--- config.mk ---
export PLATFORM = ihp-sg13g2
export DESIGN_NAME = accel_decimator
export DESIGN_NICKNAME = d
export VERILOG_FILES = /design/src/rtl/accel_decimator.sv
export SDC_FILE = /design/constraint.sdc
export NUM_CORES = 1
export LEC_CHECK = 0
export BUFFER_PORTS_ARGS = -buffer_cell sg13g2_buf_2
export CAP_MARGIN = 10
export CORE_MARGIN = 20
export CORE_UTILIZATION = 60
export DETAILED_ROUTE_END_ITERATION = 8
export GPL_ROUTABILITY_DRIVEN = 0
export PLACE_DENSITY = 0.8
export SYNTH_ARGS = -nofsm -noshare
export SYNTH_HDL_FRONTEND = slang
export SYNTH_SLANG_ARGS = --single-unit
--- constraint.sdc ---
create_clock -name clk -period 3.6 [get_ports clk]
set_clock_uncertainty 0.2 [all_clocks]
set_input_delay 0.72 -clock clk [delete_from_list [all_inputs] [get_ports clk]]
set_output_delay 0.72 -clock clk [all_outputs]
set_load 0.05 [all_outputs]
--- src/rtl/accel_decimator.sv ---
// accel_decimator: averages 2^LOG2_N sign-magnitude X/Y/Z accel samples
// and emits one decimated sign-magnitude triple with a 1-cycle valid.
// Ports: clk, RST (sync, active-high), in_valid, x_raw/y_raw/z_raw [9:0];
//   out_valid, x_avg/y_avg/z_avg [9:0] (held), sample_cnt [LOG2_N-1:0],
//   sensor_stall (level, high from idle timeout until next sample).
module accel_decimator #(
  parameter int LOG2_N      = 3,
  parameter int TIMEOUT_CYC = 1023
) (
  input  logic              clk,
  input  logic              RST,
  input  logic              in_valid,
  input  logic [9:0]        x_raw,
  input  logic [9:0]        y_raw,
  input  logic [9:0]        z_raw,
  output logic              out_valid,
  output logic [9:0]        x_avg,
  output logic [9:0]        y_avg,
  output logic [9:0]        z_avg,
  output logic [LOG2_N-1:0] sample_cnt,
  output logic              sensor_stall
);

  localparam int W  = 10 + LOG2_N;
  localparam int IW = $clog2(TIMEOUT_CYC + 1);

  typedef logic signed [W-1:0] acc_t;

  typedef enum logic {
    ACC,
    STALL
  } state_t;

  // Sign-magnitude to two's complement; 10'h200 maps to 0 naturally.
  function automatic acc_t to_tc(input logic [9:0] raw);
    acc_t m;
    m = acc_t'({{(W-9){1'b0}}, raw[8:0]});
    return raw[9] ? -m : m;
  endfunction

  // Divide magnitude (truncates toward zero), suppress negative zero.
  function automatic logic [9:0] to_sm(input acc_t sum);
    acc_t       a;
    logic [8:0] mag;
    a   = sum[W-1] ? -sum : sum;
    mag = 9'(a >> LOG2_N);
    return {sum[W-1] && (mag != 9'd0), mag};
  endfunction

  state_t            state_q, state_d;
  acc_t              acc_x_q, acc_y_q, acc_z_q;
  acc_t              acc_x_d, acc_y_d, acc_z_d;
  acc_t              sum_x, sum_y, sum_z;
  logic [LOG2_N-1:0] cnt_q, cnt_d;
  logic [IW-1:0]     idle_q, idle_d;
  logic [9:0]        avg_x_q, avg_y_q, avg_z_q;
  logic [9:0]        avg_x_d, avg_y_d, avg_z_d;
  logic              vld_q, vld_d;

  always_comb begin
    state_d = state_q;
    acc_x_d = acc_x_q;
    acc_y_d = acc_y_q;
    acc_z_d = acc_z_q;
    cnt_d   = cnt_q;
    idle_d  = idle_q;
    avg_x_d = avg_x_q;
    avg_y_d = avg_y_q;
    avg_z_d = avg_z_q;
    vld_d   = 1'b0;

    sum_x = acc_x_q + to_tc(x_raw);
    sum_y = acc_y_q + to_tc(y_raw);
    sum_z = acc_z_q + to_tc(z_raw);

    if (in_valid) begin
      // Any accepted sample ends a stall; the stall already
      // cleared the accumulators, so this is sample 1.
      state_d = ACC;
      idle_d  = '0;
      if (cnt_q == '1) begin
        avg_x_d = to_sm(sum_x);
        avg_y_d = to_sm(sum_y);
        avg_z_d = to_sm(sum_z);
        vld_d   = 1'b1;
        acc_x_d = '0;
        acc_y_d = '0;
        acc_z_d = '0;
        cnt_d   = '0;
      end else begin
        acc_x_d = sum_x;
        acc_y_d = sum_y;
        acc_z_d = sum_z;
        cnt_d   = cnt_q + 1'b1;
      end
    end else begin
      if (idle_q != IW'(TIMEOUT_CYC))
        idle_d = idle_q + 1'b1;
      if (idle_q == IW'(TIMEOUT_CYC - 1)) begin
        state_d = STALL;
        acc_x_d = '0;
        acc_y_d = '0;
        acc_z_d = '0;
        cnt_d   = '0;
      end
    end
  end

  always_ff @(posedge clk) begin
    if (RST) begin
      state_q <= ACC;
      acc_x_q <= '0;
      acc_y_q <= '0;
      acc_z_q <= '0;
      cnt_q   <= '0;
      idle_q  <= '0;
      avg_x_q <= '0;
      avg_y_q <= '0;
      avg_z_q <= '0;
      vld_q   <= 1'b0;
    end else begin
      state_q <= state_d;
      acc_x_q <= acc_x_d;
      acc_y_q <= acc_y_d;
      acc_z_q <= acc_z_d;
      cnt_q   <= cnt_d;
      idle_q  <= idle_d;
      avg_x_q <= avg_x_d;
      avg_y_q <= avg_y_d;
      avg_z_q <= avg_z_d;
      vld_q   <= vld_d;
    end
  end

  assign out_valid    = vld_q;
  assign x_avg        = avg_x_q;
  assign y_avg        = avg_y_q;
  assign z_avg        = avg_z_q;
  assign sample_cnt   = cnt_q;
  assign sensor_stall = (state_q == STALL);

endmodule

==> metrics.md, run 1 <==
| Metric | Value |
|---|---|
| FP Rows | 40 |
| Final setup viols | 0 |
| Crit path largest cell delay | 290 ps |
| Nets | 1296 |
| Pins over their fanout limit | 1 |
| Cts repair resizes | 0 |
| Max-capacitance violation count | 0 |
| Static Leakage | 0.5282 uW |
| Crit Path Max Fanout | 7 |
| Initial Utilization | 0.6167 |
| RSZ-0062 raised after global routing | no |
| GRT Util Overall | 0.09506 |
| Diode count | 0 |
| Mapped cell area | 14460 um2 |
| TNS Setup | 0 ps |
| Average wire per standard cell | 21.35 um |
| Clock net sink count | 84 |
| CTS tree | done |
| Clock Latency Late Sink | 310 ps |
| Startpoint Class | input pin |
| Violated checks | fanout limit |
| Full die area | 38110 um2 |
| Cell Count, Final, Fillers Out | 1273 |
| Floorplan die height | 195.2 um |
| Clock transition at path regs | 30 ps |
| Slew Viols, Final | 0 |
| WS Path Type | in2reg |
| Normalized max-slew margin | 0.8444 |
| Vias | 7756 |
| Clock Path Buffers | 2 |
| Cell count after synthesis | 1123 |
| Largest net degree at the start of global routing | 17 |
| Worst hold path class | reg2reg |
| Crit path DAT | 3240 ps |
| Post-route DRC | 0 |
| Total CTS buffers | 17 |
| CTS root buf | buf_8 |
| Setup bufs post-CTS | 0 |
| Yosys warning count | 1 |
| Power per standard cell area | 201.9 nW/um2 |
| Crit path max-delay cell type | a221oi_1 |
| Slew of the pin with the lowest slew margin | 390.1 ps |
| VDD IR-drop max | 3790 uV |
| CORE AREA | 23440 um2 |
| Status | finished, violations left |
| DR iter-0 viols | 583 |
| P_int | 2378 uW |
| I/O Pins | 68 |
| Comb pwr share | 0.271 |
| Tmin final | 3256 ps |
| Placed cells | 1244 |
| Synth top area cells | dfrbpq_1 28%, xnor2_1 8.0%, nor2_1 7.7%, o21ai_1 5.5%, a21oi_1 4.9% |
| Most frequent cells in the layout | 154 x nor2_1, 90 x nand2_1, 87 x o21ai_1 |
| PortBufs | 67 |
| Cell accounting for the most synthesized area | dfrbpq_1 |
| Total global routing overflow | 0 |
| Commonest non-fill, non-tap cell in the layout | nor2_1 |
| Layout fillers | 1249 |
| WP data required | 3580 ps |
| Antenna Nets Post-Route | 0 |
| PnR worst setup slack | 343.8 ps |
| Layout area overhead | 11.13% |
| H-tree Lvls | 4 |
| Final WL | 27.17 mm |
| Sw Pwr | 866.1 uW |
| Most used cell along the critical path | o21ai_1 |
| Dpl ws | 80.80 ps |
| Die width | 195.2 um |
| Vias in the first global route | 7393 |
| Share of cells above drive strength 1 | 0.08720 |
| Synth top area share | 0.2847 |
| Max Freq | 307.1 MHz |
| # Taps | 0 |
| Initial antenna violation count | 0 |
| CP endpoint kind | register |
| Crit-path cells | buf_2 > nand2b_1 > a221oi_1 > or3_2 > and4_1 > o21ai_1 > o21ai_1 > buf_1 > nand3_1 > a221oi_1 > buf_1 > xor2_1 > nor2_1 > mux2_1 > and4_1 > o21ai_1 |
| Part of the cycle the worst path needs | 0.9045 |
| First-pass GRT wire length | 44.13 mm |
| Clock share of power | 0.304 |
| Vias/cell | 6.093 |
| Sequential share of the synthesized area | 0.2847 |
| Synth Area per Inst | 12.87 um2 |
| Total iterations of the first detailed-routing run | 5 |
| FF+latch count, synth | 84 |
| Sw Share | 0.2670 |
| Cell variety after synth | 42 |
| Power share of the sequential group | 0.425 |
| Post-CTS Hold Fix Bufs | 0 |
| Fin. Hold Viols | 0 |
| Final HPWL DP | 21.68 mm |
-- power by group through the flow --
stage | combinational, uW | sequential (uW) | clock [uW]
floorplan | 748 | 1360 | 0
global placement | 844 | 1390 | 0
detailed placement | 862 | 1390 | 0
CTS | 868 | 1380 | 1000
global route | 968 | 1380 | 1050
finish | 879 | 1380 | 988
-- worst max-delay path, delay by kind of cell --
family          cells  cell delay, ps
buf+inv             3             410
compound gates      5             830
mux                 1             150
simple gates        6             930
xor+xnor            1             190
-- path summary, 6_finish.rpt --
| path | slack (ps) | depth (start not counted) | start | to |
|---|---|---|---|---|
| worst max register to register | 660 | 15 | acc_x_q[0]$_SDFFE_PP0P_ | x_avg[9]$_SDFFE_PP0P_ |
| worst min register to register | 90 | 2 | z_avg[8]$_SDFFE_PP0P_ | z_avg[8]$_SDFFE_PP0P_ |
| worst max-delay path | 340 | 16 | x_raw[1] | x_avg[9]$_SDFFE_PP0P_ |
| worst min-delay path | 90 | 2 | z_avg[8]$_SDFFE_PP0P_ | z_avg[8]$_SDFFE_PP0P_ |
-- routing by layer --
layer	vias up	wire, um	share of wire	global-route usage
Metal5	-	0	0	0
Metal3	202	11600	0.43	0.1450
Metal2	3445	14510	0.53	0.2459
Metal4	0	1062	0.039	0.0006957
Metal1	4109	-	-	-
-- synth_stat cells --
library cell and n:
xor2_1 27, a21o_1 20, nand2_2 3, and4_1 7, buf_4 12, or2_1 23
and3_1 6, nand3_1 34, inv_1 42, nor4_1 9, a21oi_2 1, or3_2 1
nor2b_2 2, a21o_2 1, or2_2 1, dfrbpq_1 84, buf_2 13, a221oi_1 22
nand2b_1 19, or3_1 14, mux2_2 2, buf_8 6, buf_1 71, or4_1 10
tiehi 1, nor2b_1 32, nor3_2 3, mux2_1 20, o21ai_1 87, mux4_1 1
nor2_2 2, nand3b_1 10, nand2b_2 1, a22oi_1 42, nor4_2 8, nor3_1 46
and2_1 24, a21oi_1 78, nor2_1 154, nand2_1 90, nand4_1 14, xnor2_1 80
-- cells by family (layout without fill, tap and decap cells) --
kind of cell    after synthesis  count (layout)  synth area share
simple gates                513             513            0.3187
other cells                   1              84         0.0005021
xor+xnor                    107             107            0.1074
buf+inv                     144             211           0.08146
compound gates              251             251            0.1767
mux                          23              23           0.03050
flops                        84              84            0.2847
-- final cells by class --
type,count,area [um2],area share
tie cells,84,609.6,0.03794
clock buffers,17,749.3,0.04664
inverters,42,228.6,0.01423
flip-flops and latches,84,4115,0.2561
repair buffers,140,1141,0.07103
multi-input cells,894,9157,0.5700
clock inverters,12,65.32,0.004066
-- sequential cells by signal, summed over array words and instances (netlist names) --
signal        count
acc_x_q          13
acc_y_q          13
acc_z_q          13
idle_q           10
x_avg            10
y_avg            10
z_avg            10
sample_cnt        3
out_valid         1
sensor_stall      1
-- through the flow --
step | hold WS, ps | area, um2 | power (uW) | util
2_1_floorplan | 91.65 | 15060 | 2107 | -
3_3_place_gp | 84.48 | 15250 | 2230 | 0.6506
3_5_place_dp | 85.33 | 15250 | 2250 | 0.6506
4_1_cts | 94.76 | 16070 | 3248 | 0.6854
5_1_grt | 109.0 | 16070 | 3396 | 0.6854
6_report | 94.93 | 16070 | 3244 | 0.6854
Note: power is estimated with default switching activity, not from simulation.
==> inputs of run 2 (changes only) <==
--- a/config.mk
+++ b/config.mk
@@ -8,10 +8,9 @@
 export BUFFER_PORTS_ARGS = -buffer_cell sg13g2_buf_2
 export CAP_MARGIN = 10
 export CORE_MARGIN = 20
-export CORE_UTILIZATION = 60
+export CORE_UTILIZATION = 30
 export DETAILED_ROUTE_END_ITERATION = 8
 export GPL_ROUTABILITY_DRIVEN = 0
-export PLACE_DENSITY = 0.8
 export SYNTH_ARGS = -nofsm -noshare
 export SYNTH_HDL_FRONTEND = slang
 export SYNTH_SLANG_ARGS = --single-unit
==> run 2 against run 1 <==
  * The run still ends with fanout limit unresolved
  * Critical endpoint unchanged
  * Utilization down 35 points
  * Sequential share of layout area about the same
  * Global-route usage down 3.8 points
  * Die area up 77%
==> metrics.md, run 2 (same netlist as run 1, synthesis figures left out) <==
| Metric | Value |
|---|---|
| Diode count | 0 |
| Floorplan die height | 259.5 um |
| GRT Util Overall | 0.05699 |
| Power per standard cell area | 203.2 nW/um2 |
| Layout Utilization | 0.3396 |
| Most frequent cells in the layout | 154 x nor2_1, 90 x nand2_1, 87 x o21ai_1 |
| FP Rows | 57 |
| Clock net sink count | 84 |
| CP endpoint kind | register |
| Nets | 1294 |
| CTS tree | done |
| First-pass GRT wire length | 46.59 mm |
| Total iterations of the first detailed-routing run | 4 |
| VDD IR-drop max | 9986 uV |
| RSZ-0062 raised after global routing | no |
| Share of cells above drive strength 1 | 0.08733 |
| Status | finished, violations left |
| # Taps | 0 |
| Final HPWL DP | 23.80 mm |
| Static Leakage | 2.003 uW |
| Normalized max-slew margin | 0.8659 |
| Clock transition at path regs | 30 ps |
| Layout area overhead | 11.03% |
| Biggest regs | acc_x_q x13, acc_y_q x13, acc_z_q x13 |
| WS Path Type | in2reg |
| Vias | 7763 |
| Vias in the first global route | 7603 |
| Crit Path Max Fanout | 7 |
| Die width | 259.5 um |
| Final setup viols | 0 |
| Total CTS buffers | 17 |
| Largest net degree at the start of global routing | 17 |
| DR iter-0 viols | 488 |
| Worst hold path class | reg2reg |
| CORE AREA | 47260 um2 |
| Total global routing overflow | 0 |
| Post-route DRC | 0 |
| Placed cells | 1242 |
| Initial Utilization | 0.3059 |
| Post-DP Area | 15240 um2 |
| Clock Latency Late Sink | 310 ps |
| Cell Count, Final, Fillers Out | 1271 |
| Slew of the pin with the lowest slew margin | 336.3 ps |
| Part of the cycle the worst path needs | 0.9265 |
| WP data required | 3580 ps |
| Fin area | 16050 um2 |
| FF-to-FF path depth | 13 |
| Full die area | 67350 um2 |
| Pins over their fanout limit | 1 |
| Final WL | 29.27 mm |
| Startpoint Class | input pin |
| Violated checks | fanout limit |
| Setup bufs post-CTS | 0 |
| Clock Path Buffers | 2 |
| Crit path DAT | 3320 ps |
| Max Freq | 299.8 MHz |
| Max-capacitance violation count | 0 |
| CTS root buf | buf_8 |
| Post-CTS Hold Fix Bufs | 0 |
| H-tree Lvls | 4 |
| Fin. Hold Viols | 0 |
| I/O Pins | 68 |
| Antenna Nets Post-Route | 0 |
| Hold depth | 2 |
| Average wire per standard cell | 23.03 um |
| Slew Viols, Final | 0 |
| Cts repair resizes | 0 |
| PortBufs | 67 |
| Vias/cell | 6.108 |
| Commonest non-fill, non-tap cell in the layout | nor2_1 |
| Initial antenna violation count | 0 |
| Tmin final | 3335 ps |
## run 2: changes by cell type in the layout (fill, tap and decap cells not counted)
cell   before  now
buf_1      71   69
## run 2: critical path, stage by stage
cell	delay [ps]
buf_2	80
buf_1	140
o21ai_1	80
a221oi_1	220
or3_2	210
and4_1	260
o21ai_1	120
o21ai_1	250
nand2_2	130
a221oi_1	240
xnor2_1	300
nand2_1	160
mux2_1	180
and4_1	150
o21ai_1	60
## run 2: metrics by stage
stage / hold WS, ps / worst slack (ps) / total power [uW] / setup TNS [ps]
2_1_floorplan: 91.65 / 486.9 / 2107 / 0
3_3_place_gp: 85.75 / 112.7 / 2248 / 0
3_5_place_dp: 86.19 / -5.745 / 2263 / -5.745
4_1_cts: 97.28 / 310.8 / 3275 / 0
5_1_grt: 109.1 / 25.02 / 3419 / 0
6_report: 93.80 / 264.6 / 3262 / 0
## run 2: worst paths after layout
kind,start,end,slack [ps]
max,x_raw[0],x_avg[9]$_SDFFE_PP0P_,260
min,x_avg[0]$_SDFFE_PP0P_,x_avg[0]$_SDFFE_PP0P_,90
max reg2reg,acc_x_q[0]$_SDFFE_PP0P_,x_avg[9]$_SDFFE_PP0P_,620
min reg2reg,x_avg[0]$_SDFFE_PP0P_,x_avg[0]$_SDFFE_PP0P_,90
## run 2: report_power, final
part	switching (uW)	internal (uW)
Combinational	509	372
Sequential	48.4	1330
Clock	324	676
## run 2: area by class of cell
| cell class | instances | area [um2] |
|---|---|---|
| Clock buffer | 17 | 749.3 |
| Tie cell | 84 | 609.6 |
| Clock inverter | 12 | 65.32 |
| Timing Repair Buffer | 138 | 1127 |
| Inverter | 42 | 228.6 |
| Sequential cell | 84 | 4115 |
| Fill cell | 3170 | 31210 |
| Multi-Input combinational cell | 894 | 9157 |
## run 2: per-layer routing
layer   vias to the layer above  GRT usage  part of all wire  wire, um
Metal1                     4114          -                 -         -
Metal2                     3504     0.1461              0.55     16020
Metal3                      145    0.08743              0.42     12330
Metal4                        0  0.0007659             0.031       921
Metal5                        -          0                 0         0
==> inputs of run 3 (changes only) <==
--- a/config.mk
+++ b/config.mk
@@ -5,8 +5,10 @@
 export SDC_FILE = /design/constraint.sdc
 export NUM_CORES = 1
 export LEC_CHECK = 0
+export ABC_AREA = 1
 export BUFFER_PORTS_ARGS = -buffer_cell sg13g2_buf_2
 export CAP_MARGIN = 10
+export CORE_ASPECT_RATIO = 1.75
 export CORE_MARGIN = 20
 export CORE_UTILIZATION = 30
 export DETAILED_ROUTE_END_ITERATION = 8
==> run 3 against run 2 <==
  * Non-clock buffer count down 32
  * Combinational power down 10%
  * Clock-buffer cell count unchanged
  * Register-to-register slack better by 420 ps
  * Sequential power about the same
  * Clock power about the same
  * The run still ends with fanout limit unresolved
  * Power down 2.8%
==> metrics.md, run 3 <==
| Metric | Value |
|---|---|
| Initial Utilization | 0.3087 |
| Final setup viols | 0 |
| FP Rows | 65 |
| Normalized max-slew margin | 0.8201 |
| Tmin final | 3115 ps |
| Initial antenna violation count | 0 |
| Synth Area per Inst | 12.88 um2 |
| Commonest non-fill, non-tap cell in the layout | nand2_1 |
| Most used cell along the critical path | o21ai_1 |
| Final HPWL DP | 16.78 mm |
| Count leader, synth | nand2_1 |
| Metal2 Routed Length | 12.32 mm |
| Post-CTS Hold Fix Bufs | 0 |
| Mapped cell area | 10890 um2 |
| WL Metal3 | 7.648 mm |
| Clock Path Buffers | 2 |
| Vias/cell | 5.093 |
| First-pass GRT wire length | 32.77 mm |
| Hold depth | 2 |
| Sequential share of the synthesized area | 0.3780 |
| H-tree Lvls | 4 |
| Final WL | 20.49 mm |
| Setup bufs post-CTS | 0 |
| Max-capacitance violation count | 0 |
| Average wire per standard cell | 19.79 um |
| Cell variety after synth | 32 |
| FF-to-FF path depth | 26 |
| Synth top area share | 0.3780 |
| VDD IR-drop max | 9168 uV |
| Diode count | 0 |
| FF+latch count, synth | 84 |
| # Taps | 0 |
| Full die area | 53730 um2 |
| Max Freq | 321.1 MHz |
| P_int | 2323 uW |
| Synth top area cells | dfrbpq_1 38%, nand2_1 14%, a21oi_1 7.5%, xnor2_1 6.8%, xor2_1 5.1% |
| Clock transition at path regs | 30 ps |
| GRT Util Overall | 0.05359 |
| Ys flop type | dfrbpq_1 |
| Layout fillers | 2362 |
| Layout area overhead | 18.73% |
| CTS tree | done |
| Biggest regs | acc_x_q x13, acc_y_q x13, acc_z_q x13 |
| Worst hold path class | reg2reg |
| Part of the cycle the worst path needs | 0.8652 |
| Crit Path Max Fanout | 8 |
| Clock Latency Late Sink | 300 ps |
| Floorplan die height | 292 um |
| Die width | 184 um |
| Share of cells above drive strength 1 | 0.1382 |
| Slew of the pin with the lowest slew margin | 451.0 ps |
| Status | finished, violations left |
| Crit path DAT | 3090 ps |
| CTS root buf | buf_8 |
| Most frequent cells in the layout | 205 x nand2_1, 109 x inv_1, 90 x a21oi_1 |
| TNS Setup | 0 ps |
| CORE AREA | 35260 um2 |
| Violated checks | fanout limit |
| Largest net degree at the start of global routing | 17 |
| Metal4 WL post-DR | 515 um |
| Startpoint Class | input pin |
| Post-route DRC | 0 |
| Vias in the first global route | 5223 |
| Total iterations of the first detailed-routing run | 4 |
| Layout Utilization | 0.3666 |
| Power per standard cell area | 245.2 nW/um2 |
| RSZ-0062 raised after global routing | no |
| Antenna Nets Post-Route | 0 |
| PnR worst setup slack | 485.3 ps |
| WS Path Type | in2reg |
| Synth cell count leaders | 205 x nand2_1, 97 x inv_1, 90 x a21oi_1 |
| I/O Pins | 68 |
| Sw Pwr | 845.3 uW |
| Total global routing overflow | 0 |
| Nets | 1058 |
| Comb pwr share | 0.249 |
| Pins over their fanout limit | 1 |
| Cts repair resizes | 0 |
| Slew Viols, Final | 0 |
| CP endpoint kind | register |
| Dpl ws | 154.5 ps |
| Clock share of power | 0.317 |
| Static Leakage | 1.441 uW |
| Sw Share | 0.2667 |
| Vias | 5271 |
| Clock net sink count | 84 |
| Total CTS buffers | 17 |
| PortBufs | 67 |
| DR iter-0 viols | 175 |
| Cell count after synthesis | 845 |
| Fin. Hold Viols | 0 |
| Crit path max-delay cell type | o21ai_1 |
| Crit path largest cell delay | 310 ps |
| Yosys warning count | 1 |
| Crit-path cells | buf_2 > nor2_2 > nand3_1 > o21ai_1 > o21ai_1 > a21oi_2 > o21ai_1 > o21ai_1 > xnor2_1 > nand4_1 > nand2_2 > nand2_1 > nand2_2 > buf_2 > inv_1 > nor2_1 > xnor2_1 > nor2_1 > nand3_1 > nand2_1 > a21oi_1 |
| Power share of the sequential group | 0.435 |
| WP data required | 3580 ps |
| Cell accounting for the most synthesized area | dfrbpq_1 |
run 3: cell families after synthesis:
group,count (synthesis),synth area share
AND/OR/NAND/NOR,395,0.3002
AO/OA/AOI/OAI,149,0.1278
buffers and inverters,127,0.07467
XOR/XNOR,89,0.1187
flip-flops,84,0.3780
other,1,0.0006667
run 3: layout make-up:
type / count / area, um2 / share of cell area
flip-flops and latches: 84 / 4115 / 0.3184
tie cells: 84 / 609.6 / 0.04716
clock inverters: 12 / 65.32 / 0.005053
repair buffers: 106 / 892.7 / 0.06906
clock buffers: 17 / 749.3 / 0.05797
multi-input cells: 633 / 5951 / 0.4604
inverters: 99 / 542.5 / 0.04197
run 3: power by group through the flow:
| stage | combinational (uW) | clock [uW] | sequential [uW] |
|---|---|---|---|
| 2_1_floorplan | 627 | 0 | 1380 |
| 6_report | 789 | 1000 | 1380 |
| 5_1_grt | 896 | 1070 | 1380 |
| 3_5_place_dp | 791 | 0 | 1390 |
| 3_3_place_gp | 778 | 0 | 1390 |
| 4_1_cts | 797 | 1030 | 1380 |
run 3: critical path, delay by kind of cell:
family                    cells  cell delay (ps)
and+or+nand+nor              10              930
AOI/OAI and AO/OA             6              850
xor gates and xnor gates      2              320
buffers and inverters         3              270
run 3: stage by stage:
step | instances | total power (uW) | hold WS, ps | area (um2)
4_1_cts | 1035 | 3203 | 94.00 | 12930
3_5_place_dp | 1006 | 2181 | 85.32 | 12110
3_3_place_gp | 1006 | 2166 | 84.37 | 12110
6_report | 1035 | 3170 | 97.02 | 12930
2_1_floorplan | 928 | 2012 | 70.24 | 11490
5_1_grt | 1035 | 3349 | 107.7 | 12930
run 3: path summary, 6_finish.rpt:
| path | from | end | slack [ps] |
|---|---|---|---|
| setup / recovery | y_raw[0] | y_avg[9]$_SDFFE_PP0P_ | 490 |
| hold / removal | sensor_stall$_SDFFE_PP0P_ | sensor_stall$_SDFFE_PP0P_ | 100 |
| setup reg to reg | acc_z_q[0]$_SDFFE_PP0P_ | z_avg[9]$_SDFFE_PP0P_ | 1040 |
| hold reg to reg | sensor_stall$_SDFFE_PP0P_ | sensor_stall$_SDFFE_PP0P_ | 100 |
run 3: layer usage:
metal | track usage | share of wire | up-vias
Metal1 | - | - | 3012
Metal2 | 0.1517 | 0.60 | 2174
Metal3 | 0.07179 | 0.37 | 85
Metal4 | 0 | 0.025 | 0
Metal5 | 0 | 0 | -
